## src/rtl/clkgen_pkg.sv

```systemverilog
// Shared types and helpers for the MMCM clock-domain sequencer.
package clkgen_pkg;

    typedef enum logic [1:0] {
        WAIT_LOCK = 2'd0,
        STABLE    = 2'd1,
        RUN       = 2'd2
    } state_t;

    localparam int SYNC_STAGES = 2;

    // A programmed ratio of 0 is treated as divide-by-1.
    function automatic logic [31:0] eff_div(input logic [31:0] div);
        return (div == 32'd0) ? 32'd1 : div;
    endfunction

endpackage

```

## src/rtl/clk_en_div.sv

```systemverilog
// One clock-enable channel: a CE strobe every max(div,1) active cycles plus a
// square wave that flips on each strobe.
module clk_en_div
    import clkgen_pkg::*;
#(
    parameter int DIV_W = 16
) (
    input  logic             clk,
    input  logic             rst_n,
    input  logic             active,
    input  logic [DIV_W-1:0] div,
    output logic             ce,
    output logic             toggle
);

    logic [DIV_W-1:0] cnt;
    logic [DIV_W-1:0] div_act;
    logic [DIV_W-1:0] d_cur;
    logic             on;
    logic             wrap;

    // On the first active cycle div_act is still empty, so the live ratio is used.
    always_comb begin
        d_cur = DIV_W'(eff_div(32'(on ? div_act : div)));
        wrap  = (cnt == d_cur - DIV_W'(1));
    end

    always_ff @(posedge clk) begin
        if (!rst_n || !active) begin
            cnt     <= '0;
            div_act <= '0;
            on      <= 1'b0;
            ce      <= 1'b0;
            toggle  <= 1'b0;
        end else begin
            on <= 1'b1;
            ce <= wrap;
            if (wrap) begin
                cnt     <= '0;
                toggle  <= ~toggle;
                div_act <= div;
            end else begin
                cnt <= cnt + DIV_W'(1);
                if (!on) begin
                    div_act <= div;
                end
            end
        end
    end

endmodule

```

## src/rtl/clkgen_seq.sv

```systemverilog
// Lock qualification, downstream reset release, lock-loss tracking and the
// per-channel clock-enable generators, all on the single MMCM output clock.
module clkgen_seq
    import clkgen_pkg::*;
#(
    parameter int NUM_CH      = 2,
    parameter int DIV_W       = 16,
    parameter int LOCK_STABLE = 1024,
    parameter int LOSS_W      = 8
) (
    input  logic                    CLK,
    input  logic                    RST_N,
    input  logic                    LOCKED,
    input  logic [NUM_CH*DIV_W-1:0] DIV,
    input  logic [NUM_CH-1:0]       CH_EN,
    input  logic                    CLR_LOST,
    output logic                    RST_OUT_N,
    output logic [NUM_CH-1:0]       CE,
    output logic [NUM_CH-1:0]       TOGGLE,
    output logic                    LOCK_LOST,
    output logic [LOSS_W-1:0]       LOSS_CNT
);

    localparam int ST_W = $clog2(LOCK_STABLE);

    logic [SYNC_STAGES-1:0] sync;
    logic                   lock_s;
    state_t                 state;
    logic [ST_W-1:0]        st_cnt;
    logic                   loss;
    logic                   run_ok;

    assign lock_s = sync[SYNC_STAGES-1];
    assign loss   = (state == RUN) && !lock_s;
    // Channels stop on the same edge that leaves RUN, not one cycle later.
    assign run_ok = (state == RUN) && lock_s;

    always_ff @(posedge CLK) begin
        if (!RST_N) begin
            sync <= '0;
        end else begin
            sync <= {sync[SYNC_STAGES-2:0], LOCKED};
        end
    end

    always_ff @(posedge CLK) begin
        if (!RST_N) begin
            state     <= WAIT_LOCK;
            st_cnt    <= '0;
            RST_OUT_N <= 1'b0;
        end else begin
            case (state)
                WAIT_LOCK: begin
                    if (lock_s) begin
                        state  <= STABLE;
                        st_cnt <= '0;
                    end
                end
                STABLE: begin
                    st_cnt <= st_cnt + ST_W'(1);
                    if (!lock_s) begin
                        state <= WAIT_LOCK;
                    end else if (st_cnt == ST_W'(LOCK_STABLE - 1)) begin
                        state     <= RUN;
                        RST_OUT_N <= 1'b1;
                    end
                end
                RUN: begin
                    if (!lock_s) begin
                        state     <= WAIT_LOCK;
                        RST_OUT_N <= 1'b0;
                    end
                end
                default: begin
                    state     <= WAIT_LOCK;
                    RST_OUT_N <= 1'b0;
                end
            endcase
        end
    end

    // A loss coinciding with a clear is still recorded, as the first new event.
    always_ff @(posedge CLK) begin
        if (!RST_N) begin
            LOCK_LOST <= 1'b0;
            LOSS_CNT  <= '0;
        end else if (loss) begin
            LOCK_LOST <= 1'b1;
            if (CLR_LOST) begin
                LOSS_CNT <= LOSS_W'(1);
            end else if (!(&LOSS_CNT)) begin
                LOSS_CNT <= LOSS_CNT + LOSS_W'(1);
            end
        end else if (CLR_LOST) begin
            LOCK_LOST <= 1'b0;
            LOSS_CNT  <= '0;
        end
    end

    for (genvar i = 0; i < NUM_CH; i++) begin : g_ch
        clk_en_div #(
            .DIV_W (DIV_W)
        ) u_ch (
            .clk    (CLK),
            .rst_n  (RST_N),
            .active (run_ok && CH_EN[i]),
            .div    (DIV[i*DIV_W +: DIV_W]),
            .ce     (CE[i]),
            .toggle (TOGGLE[i])
        );
    end

endmodule

```

## config.mk

```make
export PLATFORM = asap7
export DESIGN_NAME = clkgen_seq
export DESIGN_NICKNAME = d
export VERILOG_FILES = /design/src/rtl/clkgen_pkg.sv /design/src/rtl/clk_en_div.sv /design/src/rtl/clkgen_seq.sv
export SDC_FILE = /design/constraint.sdc
export NUM_CORES = 1
export LEC_CHECK = 0
export BUFFER_PORTS_ARGS = -buffer_cell BUFx4_ASAP7_75t_R
export CAP_MARGIN = 10
export CORE_UTILIZATION = 25
export CORNER = TC
export CTS_CLUSTER_DIAMETER = 8
export CTS_CLUSTER_SIZE = 20
export DETAILED_ROUTE_END_ITERATION = 10
export GPL_ROUTABILITY_DRIVEN = 0
export GPL_TIMING_DRIVEN = 0
export HOLD_SLACK_MARGIN = 10.0
export MAX_ROUTING_LAYER = M5
export SLEW_MARGIN = 20
export SYNTH_ARGS = -nofsm -noshare
export SYNTH_HDL_FRONTEND = slang
export SYNTH_SLANG_ARGS = --single-unit
```

## constraint.sdc

```tcl
# times in ps, capacitances in fF
create_clock -name CLK -period 430 [get_ports CLK]
set_input_delay 43 -clock CLK [delete_from_list [all_inputs] [get_ports CLK]]
set_output_delay 43 -clock CLK [all_outputs]
set_load 1 [all_outputs]
```

==> impl_metrics.json, run 1 <==
{
  "crit_slowest_cell": "DFFHQNx1",
  "drc_errors": 0,
  "stdcell_area_sq_um": 124,
  "port-buffer-count": 51,
  "p_per_area_mw_per_mm2": 4220,
  "synthCells": 795,
  "synth-seq-area-share": 0.271,
  "worst_clock_skew_ps": 6.07,
  "vias": 7993,
  "crit_type": "flop to flop",
  "synth-seq-cells": 94,
  "cp_slowest_stage_delay_ps": 69,
  "dp_hpwl_um": 1770,
  "rsz0062_at_grt": "true",
  "setup_viol": 67,
  "final_cell_mix": "DFFHQNx1, INVx1, AND2x2, BUFx4, BUFx2",
  "vias_per_cell": 7.25,
  "regToRegSetupSlack_ps": -30,
  "area_delta_synth_final_pct": 23.0,
  "critical_path.max_fanout": 5,
  "drive_gt1_frac": 0.415,
  "pin_count": 52,
  "postRouteAntennaNets": 0,
  "avgSynthCellArea_sq_um": 0.127,
  "worst_slack_ps": -30.3,
  "cp-end-kind": "flop",
  "r2r_start": "g_ch[1].u_ch.on",
  "r2r-end": "g_ch[1].u_ch.div_act[0]",
  "path_delay_family": "simple AND/OR/NAND/NOR gates",
  "hold_viol": 0,
  "grt_pass1_wl_um": 3790,
  "max_freq_mhz": 2170,
  "syn_area_sq_um": 101,
  "worstPathCellList": "INVx3 -> BUFx6f -> OR3x1 -> BUFx3 -> AO222x2 -> AND3x1 -> OR5x1 -> AND3x1 -> OR4x1 -> OR3x1 -> BUFx6f -> BUFx6f -> AOI221x1",
  "cts_tree": "done",
  "ir_drop_mv": 1.45,
  "die_x_um": 22.1,
  "num_rows": 74,
  "htreeDepth": 3,
  "globalRouteTotalUtil": 0.0799,
  "die_area_sq_um": 489,
  "violations": "setup timing",
  "drtIter0Drc": 180,
  "cts-buffers-inserted": 9,
  "whs_path_depth": 3,
  "grt_pass1_vias": 7472,
  "finalPower_uw": 525,
  "layout_commonest_cell": "DFFHQNx1",
  "hold_end": "g_ch[0].u_ch.div_act[7]",
  "crit_path_frequent_cell": "BUFx6f",
  "path_buf_inv": 5,
  "n_antenna_cell": 0,
  "syn_nets": 833,
  "wl_um": 2440,
  "hp-start": "DIV[7]",
  "status": "complete, but fails checks",
  "slew_violations": 0,
  "path_clk_slew_ps": 29,
  "r2r_cells": 13,
  "yosys_warnings": 1,
  "hp-class": "input port to flop",
  "tightest_slew_ps": 105,
  "holdWs_ps": 15.7,
  "drv_cap": 0,
  "coreArea_sq_um": 401,
  "worstPathArrival_ps": 514,
  "fin_crit_ps": 460,
  "cts_root_buf": "BUFx4",
  "clockBufferDepth": 2,
  "p_leak_nw": 121,
  "post-place-ws_ps": -55.2,
  "wl_per_cell_um": 2.21,
  "fin_crit_sh": 1.07,
  "drtPass1Iterations": 4,
  "start_kind": "flop",
  "insertion_delay_ps": 71,
  "clock-sinks": 94,
  "grt_max_degree": 16,
  "worstPathRequired_ps": 484,
  "overflow": 0,
  "start_util": 0.252,
  "placed_area_sq_um": 111,
  "fin_nets": 988,
  "die_y_um": 22.1,
  "timing.slew.headroom": 0.671,
  "fillCellCount": 1820,
  "yosysUniqueCellTypes": 42
}
==> cells by family (layout without fill, tap and decap cells) <==
group           Yosys count  in the layout  share of synthesized area
buf+inv                 131            291                     0.0755
simple gates            321            321                      0.303
compound gates          193            193                      0.262
xor+xnor                 55             55                     0.0872
flops                    94             94                      0.271
fa+ha+maj                 1              1                    0.00130
==> layout make-up <==
class | instances | area [sq um] | area share
multi-input cells | 570 | 67.8 | 0.545
inverters | 92 | 4.17 | 0.0335
clock buffers | 14 | 2.06 | 0.0165
flip-flops and latches | 94 | 27.4 | 0.220
well taps | 148 | 4.32 | 0.0347
repair buffers | 146 | 14.1 | 0.113
clock inverters | 2 | 0.394 | 0.00316
plain buffers | 36 | 4.01 | 0.0322
repair inverters | 1 | 0.102 | 0.000821
==> where the power goes <==
group          switching, mW  internal (mW)  total [mW]  leakage [nW]
sequential          0.000432          0.257       0.257          20.6
clock                 0.0959         0.0954       0.191          3.00
combinational         0.0350         0.0411      0.0762          97.8
==> worst register-to-register path, delay by kind of cell, from the launching register on <==
kind            cells  stage delay, ps
buf+inv             5             105
flops               1              69
simple gates        6             207
compound gates      2              62
==> stage by stage <==
stage                util  std cells  TNS, ps
floorplan               -        795     -210
global placement    0.277        994    -2723
global route        0.310       1103    -2192
detailed placement  0.277        994    -2662
CTS                 0.306       1090    -1317
finish              0.310       1103    -1544
==> repair_timing <==
action / in CTS / in global routing
cloned: 7 / 0
pin swaps: 46 / 30
setup buffers: 42 / 15
hold buffers: 33 / 0
endpoints found under the hold margin: 32 / 0
resized for setup: 56 / 11
endpoints found under the setup margin: 68 / 68
==> flip-flops by register name (all words and copies together), names as in the netlist <==
register,flops
LOSS_CNT,8
g_ch.u_ch.div_act,32
st_cnt,10
g_ch.u_ch.toggle,2
g_ch.u_ch.on,2
g_ch.u_ch.ce,2
RST_OUT_N,1
sync,2
state,2
g_ch.u_ch.cnt,32
LOCK_LOST,1
==> routing by layer <==
| layer | routed length [um] | vias to the layer above | track usage |
|---|---|---|---|
| M4 | 166 | 48 | 0.0136 |
| M7 | 0 | - | - |
| M2 | 1040 | 4437 | 0.145 |
| M5 | 55 | 0 | 0.0164 |
| M1 | - | 3166 | - |
| M3 | 1180 | 342 | 0.123 |
| M6 | 0 | 0 | - |
==> how the worst max path moves through the flow <==
stage,startpoint,to,slack [ps],cells past startpoint
2_1_floorplan,g_ch[1].u_ch.on,g_ch[1].u_ch.div_act[4],-13,11
3_3_place_gp,g_ch[1].u_ch.on,g_ch[1].u_ch.div_act[4],-55,12
3_5_place_dp,g_ch[1].u_ch.on,g_ch[1].u_ch.div_act[4],-55,12
4_1_cts,g_ch[1].u_ch.on,g_ch[1].u_ch.div_act[2],-31,12
5_1_grt,g_ch[1].u_ch.on,g_ch[1].u_ch.div_act[0],-40,12
6_report,g_ch[1].u_ch.on,g_ch[1].u_ch.div_act[0],-30,13
==> cell usage after synthesis <==
library cell	number	area, sq um
INVx6	1	0.117
OA211x2	9	1.05
BUFx2	27	1.97
NOR2x1	21	1.84
AO21x1	30	2.62
OAI21x1	29	3.38
AND4x1	30	3.06
OA21x2	21	2.14
DFFHQNx1	94	27.4
NAND2x1	49	4.29
BUFx12f	1	0.262
BUFx4f	1	0.117
XOR2x2	27	4.33
AOI22x1	13	1.90
AO32x1	5	0.583
AO22x2	3	0.437
AOI211x1	6	1.05
AND5x2	1	0.292
MAJx2	1	0.131
AOI21x1	17	1.98
AO221x1	5	0.729
BUFx6f	5	0.729
OR5x1	9	1.05
AND5x1	5	0.583
AO22x1	9	1.18
XNOR2x2	28	4.49
OR3x1	50	4.37
BUFx3	5	0.437
NOR3x1	2	0.321
NAND3x1	15	2.41
OR2x2	8	0.700
INVx3	1	0.0729
AO31x2	4	0.933
AO211x2	3	0.700
AOI221x1	33	6.74
AND2x2	62	5.42
AND3x1	47	4.11
AO222x2	3	0.525
INVx1	90	3.94
OAI22x1	2	0.292
OR4x1	22	2.25
OA31x2	1	0.219
(Power assumes the default switching activity.)
==> run 2: changes to the inputs <==
Settings changed: BUFFER_PORTS_ARGS -buffer_cell BUFx4_ASAP7_75t_R to -buffer_cell BUFx2_ASAP7_75t_R, CORE_ASPECT_RATIO from default to 0.8.
==> run 2 against run 1 <==
  * Clock power grew 26%
  * Critical path depth decreased by 1
  * Utilization down 0.81 points
  * Total power up 8.0%
  * Maximum frequency is essentially flat
  * Via count fell by 0.21%
  * The flow still finishes with violations (setup timing)
==> impl_metrics.json, run 2 (synthesis gave the netlist of run 1 again) <==
{
  "vias": 7976,
  "insertion_delay_ps": 59,
  "timing.slew.headroom": 0.626,
  "wl_um": 2450,
  "postRouteAntennaNets": 0,
  "max_freq_mhz": 2170,
  "crit_slowest_cell": "DFFHQNx1",
  "clockBufferDepth": 2,
  "largest_registers": "g_ch.u_ch.cnt: 32 flops, g_ch.u_ch.div_act: 32 flops, st_cnt: 10 flops",
  "tightest_slew_ps": 120,
  "post-place-ws_ps": -49.9,
  "sw_frac_of_total": 0.249,
  "fin_nets": 954,
  "die_x_um": 24.5,
  "final_cell_mix": "DFFHQNx1, INVx1, BUFx2",
  "die_area_sq_um": 490,
  "pin_count": 52,
  "vias_per_cell": 7.57,
  "cp-end-kind": "flop",
  "worstPathCellList": "BUFx6f -> OR4x1 -> BUFx3 -> AO222x2 -> AO31x2 -> OA21x2 -> OR4x1 -> OR4x1 -> OR3x1 -> BUFx6f -> BUFx6f -> AOI221x1",
  "p_int_uw": 426,
  "worst_slack_ps": -30.7,
  "n_antenna_cell": 0,
  "cts_root_buf": "BUFx8",
  "crit_type": "flop to flop",
  "violations": "setup timing",
  "fin_crit_ps": 461,
  "start_util": 0.253,
  "routed-wl-m3_um": 1070,
  "hp-class": "input port to flop",
  "fin_setup_tns_ps": -1265,
  "fin_util": 0.302,
  "power_switching_uw": 141,
  "fin_crit_sh": 1.07,
  "routedLengthm2_um": 1140,
  "clock_power_share": 0.425,
  "layout_commonest_cell": "DFFHQNx1",
  "topRoutingLayerUsed": "M5",
  "dp_cells": 978,
  "clock-sinks": 94,
  "p_comb_frac": 0.120,
  "p_per_area_mw_per_mm2": 4700,
  "wl_per_cell_um": 2.32,
  "overflow": 0,
  "status": "complete, but fails checks",
  "critical_path.max_fanout": 10,
  "htreeDepth": 3,
  "cts-buffers-inserted": 9,
  "grt_max_degree": 18,
  "num_rows": 66,
  "cts_tree": "done",
  "cp_slowest_stage_delay_ps": 72,
  "rsz0062_at_grt": "true",
  "globalRouteTotalUtil": 0.0790,
  "p_leak_nw": 115,
  "worstPathArrival_ps": 504,
  "drtIter0Drc": 132,
  "finalPower_uw": 567,
  "start_kind": "flop",
  "slew_violations": 0,
  "dp_hpwl_um": 1810,
  "die_y_um": 20.0,
  "port-buffer-count": 51,
  "coreArea_sq_um": 399,
  "hold_viol": 0,
  "setup_viol": 65,
  "drive_gt1_frac": 0.390,
  "grt_pass1_wl_um": 3770,
  "fin_cells": 1053,
  "path_clk_slew_ps": 20,
  "worst_clock_skew_ps": 5.48,
  "grt_pass1_vias": 7136,
  "fillCellCount": 1783,
  "worstPathRequired_ps": 473,
  "seqPwrFrac": 0.456,
  "area_delta_synth_final_pct": 19.2,
  "drv_cap": 0,
  "drtPass1Iterations": 6,
  "ir_drop_mv": 2.06,
  "drc_errors": 0,
  "wl_m4_um": 181
}
## run 2: cell types whose count changed in the layout (fill, tap and decap cells not counted), moves of 2 or more
| cell | before | now |
|---|---|---|
| BUFx4f | 6 | 3 |
| BUFx4 | 60 | 0 |
| NAND2x1 | 44 | 46 |
| OR4x1 | 21 | 19 |
| OR4x2 | 1 | 3 |
| NAND2x2 | 5 | 3 |
| BUFx3 | 49 | 45 |
| BUFx2 | 52 | 74 |
| BUFx8 | 0 | 9 |
## run 2: path summary, 6_finish.rpt
| path | startpoint | end | slack (ps) | depth (start not counted) |
|---|---|---|---|---|
| worst min register to register | sync[0] | sync[1] | 49 | 1 |
| worst max-delay path | g_ch[1].u_ch.on | g_ch[1].u_ch.div_act[10] | -31 | 12 |
| worst max register to register | g_ch[1].u_ch.on | g_ch[1].u_ch.div_act[10] | -31 | 12 |
| worst min-delay path | DIV[19] | g_ch[1].u_ch.div_act[3] | 12 | 3 |
## run 2: metal layers
layer  vias up  track usage
M7           -            -
M6           0            -
M5           0       0.0147
M4          48       0.0134
M3         420        0.107
M2        4409        0.163
M1        3099            -
## run 2: area by class of cell
cell class | instances | area [sq um] | area share
clock buffer | 12 | 2.65 | 0.0220
tap | 132 | 3.85 | 0.0319
timing repair inverter | 2 | 0.146 | 0.00121
timing repair buffer | 111 | 9.86 | 0.0818
buffer | 36 | 3.82 | 0.0317
inverter | 92 | 4.17 | 0.0346
multi-input combinational | 570 | 67.5 | 0.560
clock inverter | 4 | 1.06 | 0.00883
sequential | 94 | 27.4 | 0.228
## run 2: metrics by stage
stage               instance area, sq um  hold WS [ps]
floorplan                            102          48.9
global placement                     109          48.9
detailed placement                   109          49.4
CTS                                  119          10.1
global route                         121          10.6
finish                               121          12.5
## run 2: critical path: cells and delay by family (launching register included)
| family | cells | cell delay (ps) |
|---|---|---|
| AOI/OAI and AO/OA | 4 | 112 |
| DFF | 1 | 72 |
| buffers and inverters | 4 | 98 |
| and+or+nand+nor | 4 | 158 |
## run 2: power by group through the flow
| stage | Sequential [mW] | Combinational [mW] | Clock (mW) |
|---|---|---|---|
| 3_5_place_dp | 0.269 | 0.0617 | 0 |
| 5_1_grt | 0.258 | 0.0706 | 0.253 |
| 3_3_place_gp | 0.269 | 0.0614 | 0 |
| 2_1_floorplan | 0.269 | 0.0487 | 0 |
| 6_report | 0.258 | 0.0678 | 0.241 |
| 4_1_cts | 0.258 | 0.0668 | 0.245 |
## run 2: timing repair
item,CTS,global route
setup endpoints to repair,67,67
pin swaps,40,28
hold buffers,4,0
gates resized for setup,49,9
setup buffers,39,10
endpoints found under the hold margin,4,0
gates cloned,8,1
==> run 3: changes to the inputs <==
Settings changed: SYNTH_HIERARCHICAL from default to 1, SYNTH_MINIMUM_KEEP_SIZE from default to 0.
==> run 3 against run 2 <==
  * The flow still finishes with violations (setup timing)
  * Via count down 14%
  * Setup slack better by 19 ps
  * Cell count down 13%
  * Flip-flop and latch count unchanged
  * Total power down 1.7%
  * Area after synthesis down 8.0%
  * Combinational power down 22%
  * Global-route usage down 1.3 points
  * Critical path type unchanged
  * Critical endpoint is now g_ch[1].u_ch/div_act[4]
==> impl_metrics.json, run 3 <==
{
  "synth-seq-cells": 94,
  "die_y_um": 19.3,
  "yosysUniqueCellTypes": 46,
  "synth_top_area_frac": 0.294,
  "finalPower_uw": 557,
  "grtUsagem4": 0.0161,
  "clock-sinks": 94,
  "holdWs_ps": 17.1,
  "n_antenna_cell": 0,
  "async_reset_ff_frac": 0,
  "coreArea_sq_um": 366,
  "globalRouteTotalUtil": 0.0662,
  "violations": "setup timing",
  "synth.most_common_cell": "DFFHQNx1",
  "syn_nets": 713,
  "synth-simple-area-share": 0.316,
  "m2_usage": 0.133,
  "rsz0062_at_grt": "true",
  "drive_gt1_frac": 0.418,
  "crit_start": "g_ch[1].u_ch/on",
  "synthFlopType": "DFFHQNx1",
  "area_delta_synth_final_pct": 18.1,
  "fin_crit_sh": 1.03,
  "drc_errors": 0,
  "hp-class": "input port to flop",
  "dp_cells": 851,
  "wl_um": 1970,
  "port-buffer-count": 50,
  "vias": 6849,
  "synthTopCellsByCount": "DFFHQNx1, NAND2x1, AND3x1, INVx1, AND4x1",
  "ir_drop_mv": 3.33,
  "synth_largest_area_cell": "DFFHQNx1",
  "cp-end-kind": "flop",
  "synth-seq-area-share": 0.294,
  "hold_viol": 0,
  "fin_crit_ps": 441,
  "r2r_start": "g_ch[1].u_ch/on",
  "cts_root_buf": "BUFx8",
  "worst_slack_ps": -11.5,
  "largest_registers": "g_ch.u_ch/cnt: 32 flops, g_ch.u_ch/div_act: 32 flops, st_cnt: 10 flops",
  "final_cell_mix": "DFFHQNx1, NAND2x1, BUFx2",
  "drv_cap": 0,
  "synth_compound_area_frac": 0.262,
  "vias_per_cell": 7.48,
  "status": "complete, but fails checks",
  "timing.slew.headroom": 0.800,
  "worst_clock_skew_ps": 3.86,
  "insertion_delay_ps": 58,
  "grt_max_degree": 17,
  "max_freq_mhz": 2270,
  "die_area_sq_um": 454,
  "globalRoutem3Util": 0.0885,
  "setup_viol": 34,
  "dp_hpwl_um": 1420,
  "fin_nets": 824,
  "yosys_warnings": 34,
  "path_clk_slew_ps": 20,
  "drtPass1Iterations": 4,
  "clockBufferDepth": 2,
  "cts_tree": "done",
  "p_leak_nw": 111,
  "start_util": 0.254,
  "start_kind": "flop",
  "critical_path.max_fanout": 6,
  "synth_fa_ha_area_frac": 0.00282,
  "layout_commonest_cell": "DFFHQNx1",
  "pin_count": 52,
  "postRouteAntennaNets": 0,
  "grt_pass1_wl_um": 2970,
  "grt_pass1_vias": 6096,
  "fin_cells": 916,
  "top_usage_layer": "M2",
  "htreeDepth": 3,
  "wl_per_cell_um": 2.16,
  "tightest_slew_ps": 64.1,
  "hp-start": "DIV[15]",
  "syn_area_sq_um": 93.1,
  "num_rows": 63,
  "synth_xor_area_frac": 0.0623,
  "post-place-ws_ps": -20.1,
  "synth_comb_area_leader": "simple AND/OR/NAND/NOR gates",
  "synthCells": 675,
  "worstPathRequired_ps": 476,
  "cts-buffers-inserted": 9,
  "overflow": 0,
  "slew_violations": 0,
  "p_per_area_mw_per_mm2": 5070,
  "synthTopCellsByArea": "DFFHQNx1, OA221x2, NAND2x1, AND3x1, AND4x1",
  "drtIter0Drc": 86,
  "crit_type": "flop to flop",
  "die_x_um": 23.6,
  "worstPathArrival_ps": 487,
  "avgSynthCellArea_sq_um": 0.138
}
## run 3: final timing paths
kind | endpoint | slack, ps | cells past startpoint
worst min-delay path | g_ch[0].u_ch/div_act[15] | 17 | 2
worst max register to register | g_ch[1].u_ch/div_act[4] | -11 | 13
worst max-delay path | g_ch[1].u_ch/div_act[4] | -11 | 13
worst min register to register | sync[1] | 49 | 1
## run 3: power breakdown
part	switching, mW	total (mW)	internal, mW
Sequential	0.000473	0.259	0.258
Combinational	0.0269	0.0532	0.0262
Clock	0.100	0.246	0.145
Total	0.127	0.557	0.430
## run 3: cell families after synthesis
kind of cell | count (synthesis)
buffers and inverters | 70
AO/OA/AOI/OAI | 166
AND/OR/NAND/NOR | 307
flip-flops | 94
adder cells (fa/ha/maj) | 2
XOR/XNOR | 36
## run 3: what timing repair did
item / 4_1_cts / 5_1_grt
resized for setup: 5 / 37
pin swaps: 12 / 32
setup buffers: 20 / 22
setup endpoints to repair: 42 / 65
cloned: 2 / 6
hold buffers: 1 / 0
hold endpoints to repair: 1 / 0
## run 3: routing by layer
layer / routed length [um] / part of all wire
M2: 932 / 0.47
M7: 0 / 0
M4: 151 / 0.076
M5: 48 / 0.024
M3: 843 / 0.43
M6: 0 / 0
## run 3: cell type report
class / instances / area, sq um
clock inverters: 2 / 0.175
multi-input cells: 512 / 60.7
repair buffers: 98 / 8.88
inverters: 41 / 1.88
clock buffers: 13 / 2.96
flip-flops and latches: 94 / 27.4
repair inverters: 2 / 0.146
plain buffers: 28 / 4.16
fillers: 1600 / 257
well taps: 126 / 3.67
## run 3: critical path, stage by stage (launching register included)
cell and delay, ps:
DFFHQNx1 69, BUFx3 29, INVx4 11, BUFx6f 18, OR2x2 25, AO22x2 32, OR4x2 58, AO221x1 35
OA31x2 30, AOI211x1 20, AND3x1 31, BUFx6f 23, BUFx6f 20, OA221x2 22
## run 3: metrics by stage
step | utilization | instance area [sq um] | TNS (ps)
floorplan | - | 93.1 | 0
global placement | 0.274 | 100 | -513
detailed placement | 0.274 | 100 | -516
CTS | 0.289 | 106 | -97.8
global route | 0.300 | 110 | -641
finish | 0.300 | 110 | -231
